==> src/rtl/prescaled_mod_counter.sv <==
// Prescaled up/down modulo counter with runtime terminal value.
// A ce_i prescaler turns every PRESCALE-th qualifying ce_i cycle into a count
// step. The counter wraps or saturates within 0..max_i. It has a synchronous
// load, a one-cycle terminal-count pulse and a nonzero flag.
module prescaled_mod_counter #(
    parameter int WIDTH    = 8,
    parameter int PRESCALE = 1
) (
    input  logic             clk_i,
    input  logic             reset_i,
    input  logic             ce_i,
    input  logic             dir_i,
    input  logic             mode_i,
    input  logic             load_i,
    input  logic [WIDTH-1:0] load_val_i,
    input  logic [WIDTH-1:0] max_i,
    output logic [WIDTH-1:0] count_o,
    output logic             tc_o,
    output logic             active_o
);

    // The prescaler needs at least one bit even when PRESCALE is 1, so the
    // "last phase" compare degenerates to a constant true.
    localparam int PSC_W = (PRESCALE > 1) ? $clog2(PRESCALE) : 1;
    localparam logic [PSC_W-1:0] PSC_LAST = PSC_W'(PRESCALE - 1);

    logic [PSC_W-1:0] psc;
    logic             step;
    logic [WIDTH-1:0] count_inc;
    logic [WIDTH-1:0] count_dec;
    logic [WIDTH-1:0] load_clamped;
    logic [WIDTH-1:0] step_count;
    logic             step_tc;

    assign step         = ce_i && (psc == PSC_LAST);
    assign count_inc    = count_o + WIDTH'(1);
    assign count_dec    = count_o - WIDTH'(1);
    assign load_clamped = (load_val_i > max_i) ? max_i : load_val_i;
    assign active_o     = (count_o != '0);

    // Next count and pulse for a step, chosen by direction and wrap/saturate mode.
    always_comb begin
        step_count = count_o;
        step_tc    = 1'b0;
        case ({dir_i, mode_i})
            2'b00: begin
                if (count_o >= max_i) begin
                    step_count = '0;
                    step_tc    = 1'b1;
                end else begin
                    step_count = count_inc;
                end
            end
            2'b01: begin
                if (count_o >= max_i) begin
                    step_count = max_i;
                end else begin
                    step_count = count_inc;
                    step_tc    = (count_inc == max_i);
                end
            end
            2'b10: begin
                if (count_o == '0) begin
                    step_count = max_i;
                    step_tc    = 1'b1;
                end else begin
                    step_count = count_dec;
                end
            end
            default: begin
                if (count_o != '0) begin
                    step_count = count_dec;
                    step_tc    = (count_o == WIDTH'(1));
                end
            end
        endcase
    end

    // Prescaler phase: cleared by reset, load or a step; advances on other ce_i cycles.
    always_ff @(posedge clk_i) begin
        if (reset_i || load_i) begin
            psc <= '0;
        end else if (step) begin
            psc <= '0;
        end else if (ce_i) begin
            psc <= psc + PSC_W'(1);
        end
    end

    // Count register and terminal-count pulse, with priority reset > load > step > hold.
    always_ff @(posedge clk_i) begin
        if (reset_i) begin
            count_o <= '0;
            tc_o    <= 1'b0;
        end else if (load_i) begin
            count_o <= load_clamped;
            tc_o    <= 1'b0;
        end else if (step) begin
            count_o <= step_count;
            tc_o    <= step_tc;
        end else begin
            tc_o    <= 1'b0;
        end
    end

endmodule
==> config.mk <==
export PLATFORM = ihp-sg13g2
export DESIGN_NAME = prescaled_mod_counter
export DESIGN_NICKNAME = d
export VERILOG_FILES = /design/src/rtl/prescaled_mod_counter.sv
export SDC_FILE = /design/constraint.sdc
export NUM_CORES = 1
export LEC_CHECK = 0
export BUFFER_PORTS_ARGS = -buffer_cell sg13g2_buf_2
export CAP_MARGIN = 20
export CELL_PAD_IN_SITES_DETAIL_PLACEMENT = 1
export CELL_PAD_IN_SITES_GLOBAL_PLACEMENT = 1
export CORE_AREA = 25 25 109 120
export DETAILED_ROUTE_END_ITERATION = 10
export DIE_AREA = 0 0 134 145
export GPL_TIMING_DRIVEN = 0
export PLACE_DENSITY = 0.75
export SYNTH_ARGS = -nofsm -noshare
export SYNTH_HDL_FRONTEND = slang
export SYNTH_SLANG_ARGS = --single-unit
==> constraint.sdc <==
create_clock -name clk_i -period 1.51 [get_ports clk_i]
set_input_delay 0.302 -clock clk_i [delete_from_list [all_inputs] [get_ports clk_i]]
set_output_delay 0.302 -clock clk_i [all_outputs]
set_load 0.02 [all_outputs]
== Word-level counts from Yosys, hierarchy flattened ==
Cells that the tools add are included.

* Register bits after elaboration: 10
* Input port bits: 22
* Output and inout bits: 10

* $add $sub $neg: 3
* $lt $le $gt $ge: 2
* Equal/unequal tests: 4
* Mux-type cells: 13
* Bitwise gates (word level): 2
* Reductions and logical operators: 10

{| class="wikitable"
|+ Operators by type and width
! cell !! number
|-
| two-way mux 8 bit || 7
|-
| case mux 8 bit (3 select lines) || 1
|-
| adder 8 x 1 -> 8 bit (second input constant) || 1
|-
| equality test 8 x 1 -> 1 bit (second input constant) || 1
|-
| equality test 8 bit || 1
|-
| greater-or-equal comparator 8 bit || 1
|-
| > comparator 8 bit || 1
|-
| zero test 8 bit || 1
|-
| nonzero test 8 bit || 1
|-
| subtractor 8 x 1 -> 8 bit (second input constant) || 1
|-
| nonzero test 5 bit || 1
|-
| two-way mux 1 bit || 4
|-
| case mux 1 bit (3 select lines) || 1
|-
| OR reduction 3 bit || 1
|-
| equality test 2 x 1 -> 1 bit (second input constant) || 1
|-
| equality test 2 bit (second input constant) || 1
|-
| zero test 2 bit || 1
|-
| inverter 1 bit || 2
|-
| AND reduction 2 bit || 1
|-
| nonzero test 2 bit || 1
|-
| OR reduction 2 bit || 1
|-
| adder 1 bit (second input constant) || 1
|-
| logical AND 1 bit || 1
|-
| logical OR 1 bit || 1
|}

== Logic depth before layout (Yosys ltp) ==
Gate-level depths: netlist (run 1).

* Depth in word-level cells: 5
* Mapped depth: 10
* Mapped depth without buffers: 7

== Worst setup path before layout (run 1) ==
Ideal clock, no wire load.

* Path type: register -> register
* Start: register count_o[3]
* End: register count_o[3]
* Setup time: 0.138 ns
* Arrival time: 1.517 ns
* Data required time: 1.372 ns
* Slack: -0.145 ns
* Cell stages (with the launch flop): 10
* Path buffers: 2
* Clock period less this slack: 1.655 ns
* Cells stage by stage: dfrbpq_1 buf_16 nor4_2 nand3_1 o21ai_1 and2_1 buf_8 and2_2 nor4_2 a221oi_1

* Elaborated cells between the ends (all ways): 14
* Classes of those cells: add/sub: 2; order compare: 1; mux: 7; reduce/logical: 4

{| class="wikitable"
|+ RTL lines
! item !! line !! text
|-
| start: declaration || 17 || <nowiki>output logic [WIDTH-1:0] count_o,</nowiki>
|-
| start signal: assignment || 96 || <nowiki>count_o <= load_clamped;</nowiki>
|-
| start signal: assignment || 99 || <nowiki>count_o <= step_count;</nowiki>
|-
| nonzero test 8 bit || - ||
|-
| via active_o || 19 || <nowiki>output logic active_o</nowiki>
|-
| nonzero test 5 bit (no source line) || - ||
|-
| AND reduction 2 bit (no source line) || - ||
|}

The timed path passes the listed nets, and every way through them passes these cells. The select of a mux whose other input is x is not followed.
A chain may end at the register's enable or synchronous reset.

== Worst setup path after layout (run 1) ==
* Start: register count_o[1]
* End: register count_o[1]

* Cells in the longest elaborated chain, start to end: 5
* Elaborated cells between the ends (all ways): 14
* Classes of those cells: add/sub: 2; order compare: 1; mux: 7; reduce/logical: 4

{| class="wikitable"
|+ RTL lines
! item !! line !! text
|-
| subtractor 8 x 1 -> 8 bit, or another cell as far along || 37 || <nowiki>assign count_dec = count_o - WIDTH'(1);</nowiki>
|-
| two-way mux 8 bit (on tied branches) || - ||
|-
| case mux 8 bit (3 select lines) || 45 || <nowiki>case ({dir_i, mode_i})</nowiki>
|-
| two-way mux 8 bit || 98 || <nowiki>end else if (step) begin</nowiki>
|-
| two-way mux 8 bit || 95 || <nowiki>end else if (load_i) begin</nowiki>
|}

Several ways; a longest one is shown, not always the timed one. The select of a mux whose other input is x is not followed.

==> results of run 1 <==
-- kinds of logic (layout without fill, tap and decap cells) --
family	after synthesis	count (layout)	synth area share
AO/OA/AOI/OAI	58	58	0.2075
XOR/XNOR	17	17	0.08278
flip-flops	10	10	0.1643
multiplexers	9	9	0.05478
buffers and inverters	37	115	0.1211
AND/OR/NAND/NOR	121	121	0.3670
other	1	10	0.002435
-- what timing repair did --
action	4_1_cts	5_1_grt
setup endpoints to repair	9	10
gates resized for setup	35	30
setup buffers	29	18
pin swaps	17	23
-- cell type report --
class | instances | area [µm²]
buffer | 16 | 221.4
clock buffer | 3 | 43.55
fill | 601 | 3618
inverter | 19 | 108.9
multi-input combinational | 205 | 2163
sequential | 10 | 504.4
tie | 10 | 72.58
timing repair buffer | 77 | 845.5
-- how the worst max path moves through the flow --
stage / start / to / slack [ns] / cells past startpoint
finish: count_o[1] / count_o[1] / -0.09 / 11
global route: count_o[1] / count_o[1] / -0.18 / 11
CTS: count_o[1] / count_o[1] / -0.12 / 11
detailed placement: max_i[7] / count_o[1] / -0.57 / 12
global placement: max_i[2] / count_o[1] / -0.37 / 10
floorplan: count_o[4] / count_o[3] / -0.08 / 9
-- synthesized netlist by cell type, drive strengths merged, types with 4 or more instances --
library cell / instances
xnor2: 14
a221oi: 11
nand2b: 18
dfrbpq: 10
and2: 12
a22oi: 7
a21oi: 18
mux2: 9
nor4: 5
a21o: 4
nor2: 21
o21ai: 18
nand3: 13
nor2b: 13
nor3: 6
buf: 18
nand2: 22
inv: 19
-- per-stage QoR --
| stage | power, mW | cells | worst slack [ns] | utilization | hold slack [ns] |
|---|---|---|---|---|---|
| 2_1_floorplan | 0.7343 | 262 | -0.07667 | - | 0.2537 |
| 3_3_place_gp | 0.8582 | 289 | -0.3697 | 0.4349 | 0.2681 |
| 3_5_place_dp | 0.8815 | 303 | -0.5720 | 0.4483 | 0.2793 |
| 4_1_cts | 1.116 | 331 | -0.1220 | 0.5010 | 0.2528 |
| 5_1_grt | 1.241 | 340 | -0.1842 | 0.5225 | 0.2575 |
| 6_report | 1.164 | 340 | -0.09001 | 0.5225 | 0.2585 |
-- sequential cells by signal, indices dropped and copies added, names as in the netlist --
name and flops:
tc_o 1, psc 1, count_o 8
-- power breakdown --
group	internal, mW	switching (mW)
clock network	0.0731	0.0660
logic	0.308	0.302
registers	0.393	0.0218
total	0.774	0.389
-- per-layer routing --
metal	track usage	up-vias	part of all wire
Metal1	-	1043	-
Metal2	0.1755	954	0.54
Metal3	0.09046	81	0.40
Metal4	0	2	0.062
Metal5	0	-	0.00086
==> results.py, run 1 <==
metrics = {
    "detailed_routing": {
        "drtAntennaViolNets": 0,
        "metal3_wirelength_mm": 3.709,
        "drc": 0,
        "wl_metal2_mm": 5.048,
        "wl_metal4_um": 578,
        "first_pass_iters": 4,
        "drt_iter0_drc": 192,
        "routed_wl_mm": 9.345,
        "routed_via_density": 6.118,
        "vias": 2080,
        "wl_per_cell_um": 27.49,
    },
    "setup_path": {
        "crit_path_start_kind": "flip-flop",
        "slowest_stage": "dfrbpq_2",
        "reg2reg_depth": 11,
        "cp_num_buf_inv": 4,
        "endpoint_kind": "flip-flop",
        "crit_arrival_ns": 1.64,
        "cpPeakStageDelay_ns": 0.21,
        "worstPathMaxFanout": 6,
        "critPathKind": "reg2reg",
        "cp_data_required_time_ns": 1.55,
        "crit_path_cell_trace": "buf_8 > nand2b_1 > a221oi_1 > o21ai_1 > a221oi_1 > buf_2 > buf_8 > buf_16 > mux2_1 > o21ai_1 > a22oi_1",
        "crit_family": "compound AO/OA/AOI/OAI gates",
        "reg2reg_slack_ns": -0.09,
        "rr_startpoint": "count_o[1]",
        "rr_endpoint": "count_o[1]",
    },
    "global_route": {
        "grt_start_max_net_pins": 9,
        "antenna_found_initial": 0,
        "grt_pass1_wl_mm": 14.30,
        "grt.total_usage": 0.06426,
        "overflow": 0,
        "first_global_vias": 2083,
    },
    "timing": {
        "fmax_mhz": 625.0,
        "skew_ns": 0.0008974,
        "setup_ws_ns": -0.09001,
        "slew_violations": 0,
        "grt_setup_unrepaired": "yes",
        "tns_ns": -0.4146,
        "fin_crit_sh": 1.060,
        "setup_viol": 8,
        "worstMarginPinSlew_ns": 0.3479,
        "drv_fanout": 0,
        "timing.final.crit_period_ns": 1.600,
        "slew_headroom": 0.8613,
        "hold_violations": 0,
    },
    "clock_tree": {
        "cts-root-buf": "buf_4",
        "clk_path_buf_depth": 2,
        "clk_pin_slew_ns": 0.04,
        "cts_buffers": 3,
        "clkLatencyLatePin_ns": 0.17,
        "ctsHoldBuffers": 0,
        "clock_sinks": 10,
        "cts_tree": "done",
        "cts_max_level": 1,
    },
    "yosys": {
        "synth.avg_cell_area_um2": 11.78,
        "synth_area_mm2": 0.002981,
        "synth_ff_type": "dfrbpq_1",
        "synth.area.top_cells": "dfrbpq_1 16%, xnor2_1 6.8%, mux2_1 5.5%",
        "synthCells": 253,
        "synth.largest_area_cell": "dfrbpq_1",
        "synth_top_area_frac": 0.1643,
        "yosys_warnings": 1,
        "ys_seq_area_frac": 0.1643,
        "yosysUniqueCellTypes": 32,
        "ys_ff_latch": 10,
    },
    "hold_path": {
        "hold_path_end": "psc",
        "hold_class": "in2reg",
        "min_from": "ce_i",
        "worstHoldPathCells": 2,
    },
    "floorplan": {
        "core_mm2": 0.007577,
        "pin_count": 32,
        "fp-row-count": 24,
        "die-area_mm2": 0.01943,
        "fp.dieW_um": 134,
        "start_util": 0.3934,
        "die_h_um": 145,
        "tap_cells": 0,
    },
    "placement": {
        "dp_hpwl_mm": 6.931,
        "place_area_mm2": 0.003397,
        "gp_congestion": 0.4812,
        "port_buffers": 27,
    },
    "final_layout": {
        "area_delta_synth_final_pct": 32.81,
        "drive_gt1_frac": 0.2500,
        "finish.instance_area_mm2": 0.003959,
        "layout_commonest_cell": "buf_2",
        "antenna_cells": 0,
        "layout_common_cells": "39 x buf_2, 37 x buf_1, 20 x nand2_1",
        "final_nets": 364,
    },
    "status": {
        "status": "complete, but fails checks",
        "violations": "negative setup slack",
    },
    "power": {
        "power_density_mw_per_mm2": 294.0,
        "power_leakage_nw": 212.0,
        "ir_drop_mv": 2.270,
    },
    "run": {
        "drv_cap": 0,
    },
}
Power figures use the tool's default switching activity.
==> run 2: changes to the inputs <==
Clock period 1.51 ns to 1.4 ns, I/O delays scaled along.
==> results.py, run 2 (same netlist as run 1, synthesis figures left out) <==
metrics = {
    "status": {
        "status": "complete, but fails checks",
        "violations": "negative setup slack",
    },
    "floorplan": {
        "start_util": 0.3934,
        "die-area_mm2": 0.01943,
        "fp.dieW_um": 134,
        "pin_count": 32,
        "tap_cells": 0,
        "fp-row-count": 24,
        "core_mm2": 0.007577,
        "die_h_um": 145,
    },
    "global_route": {
        "grt_pass1_wl_mm": 14.18,
        "grt_start_max_net_pins": 9,
        "antenna_found_initial": 0,
        "first_global_vias": 2096,
        "grt.total_usage": 0.06343,
        "overflow": 0,
    },
    "timing": {
        "fin_crit_sh": 1.123,
        "setup_ws_ns": -0.1727,
        "worstMarginPinSlew_ns": 0.3347,
        "fmax_mhz": 635.8,
        "slew_violations": 0,
        "tns_ns": -1.238,
        "grt_setup_unrepaired": "yes",
        "setup_viol": 9,
        "drv_fanout": 0,
        "skew_ns": 0.0003986,
        "hold_violations": 0,
        "timing.final.crit_period_ns": 1.573,
        "slew_headroom": 0.8665,
    },
    "clock_tree": {
        "clock_sinks": 10,
        "clkLatencyLatePin_ns": 0.17,
        "clk_path_buf_depth": 2,
        "ctsHoldBuffers": 0,
        "clk_pin_slew_ns": 0.04,
        "cts_max_level": 1,
        "cts-root-buf": "buf_4",
        "cts_buffers": 3,
        "cts_tree": "done",
    },
    "placement": {
        "gp_congestion": 0.4789,
        "port_buffers": 27,
        "dp_hpwl_mm": 6.967,
        "place_ws_ns": -0.5945,
        "place_area_mm2": 0.003420,
        "dp_cells": 303,
    },
    "final_layout": {
        "reg_top3": "count_o (8), psc (1), tc_o (1)",
        "seq_area_um2": 502.6,
        "area_delta_synth_final_pct": 28.73,
        "layout_common_cells": "39 x buf_2, 27 x buf_1, 21 x nand2_1",
        "regMostFlops": "count_o",
        "stdcell_count": 330,
        "largest_reg_flops": 8,
        "multi_input_area_mm2": 0.002154,
        "layout_commonest_cell": "buf_2",
        "finish.instance_area_mm2": 0.003837,
        "drive_gt1_frac": 0.2455,
        "final_nets": 354,
        "antenna_cells": 0,
        "fill_cells": 593,
    },
    "detailed_routing": {
        "routed_wl_mm": 9.126,
        "routed_via_density": 6.094,
        "drtAntennaViolNets": 0,
        "first_pass_iters": 4,
        "vias": 2011,
        "drt_iter0_drc": 127,
        "wl_per_cell_um": 27.65,
        "drc": 0,
    },
    "setup_path": {
        "crit_arrival_ns": 1.62,
        "critPathKind": "in2reg",
        "worstPathMaxFanout": 8,
        "cp_data_required_time_ns": 1.45,
        "endpoint_kind": "flip-flop",
        "crit_path_start_kind": "input port",
    },
    "power": {
        "power_density_mw_per_mm2": 318.6,
        "ir_drop_mv": 2.121,
        "p_total_mw": 1.223,
        "power_leakage_nw": 221.0,
    },
    "run": {
        "drv_cap": 0,
    },
    "hold_path": {
        "hold_class": "in2reg",
    },
}
[run 2: per-stage QoR]
stage	util	hold slack, ns
6_report	0.5065	0.2329
5_1_grt	0.5065	0.2373
4_1_cts	0.5041	0.2293
3_5_place_dp	0.4514	0.2819
3_3_place_gp	0.4380	0.2676
2_1_floorplan	-	0.2537
[run 2: critical path: stages]
cell and delay, ns:
buf_2 0.07, buf_1 0.17, nor2b_2 0.16, a221oi_1 0.07, buf_2 0.11, a221oi_1 0.14, buf_2 0.13, buf_8 0.08
buf_1 0.10, buf_8 0.09, nand3_1 0.12, a21oi_1 0.10
[run 2: path summary, 6_finish.rpt]
path	startpoint	end	slack, ns	cells past startpoint
hold reg to reg	psc	psc	0.29	2
setup reg to reg	count_o[1]	tc_o	-0.17	11
hold / removal	ce_i	psc	0.23	2
setup / recovery	max_i[7]	tc_o	-0.17	12
[run 2: repair_timing]
action,4_1_cts,5_1_grt
gates resized for setup,41,8
pin swaps,19,16
endpoints found under the setup margin,10,10
setup buffers,30,8
[run 2: cell type report]
cell class	instances	share of cell area
multi-input combinational	205	0.5612
timing repair buffer	67	0.1915
sequential	10	0.1310
buffer	16	0.05816
inverter	19	0.02790
tie	10	0.01891
clock buffer	3	0.01135
[run 2: power breakdown]
part           switching, mW  internal, mW  total (mW)
Combinational          0.315         0.311       0.626
Clock                 0.0718        0.0788       0.151
Sequential            0.0227         0.423       0.446
[run 2: layer usage]
layer	GRT usage	vias up	routed length, µm
Metal5	0	-	0
Metal4	0.002553	0	375
Metal3	0.08587	65	3540
Metal2	0.1750	918	5211
Metal1	-	1028	-
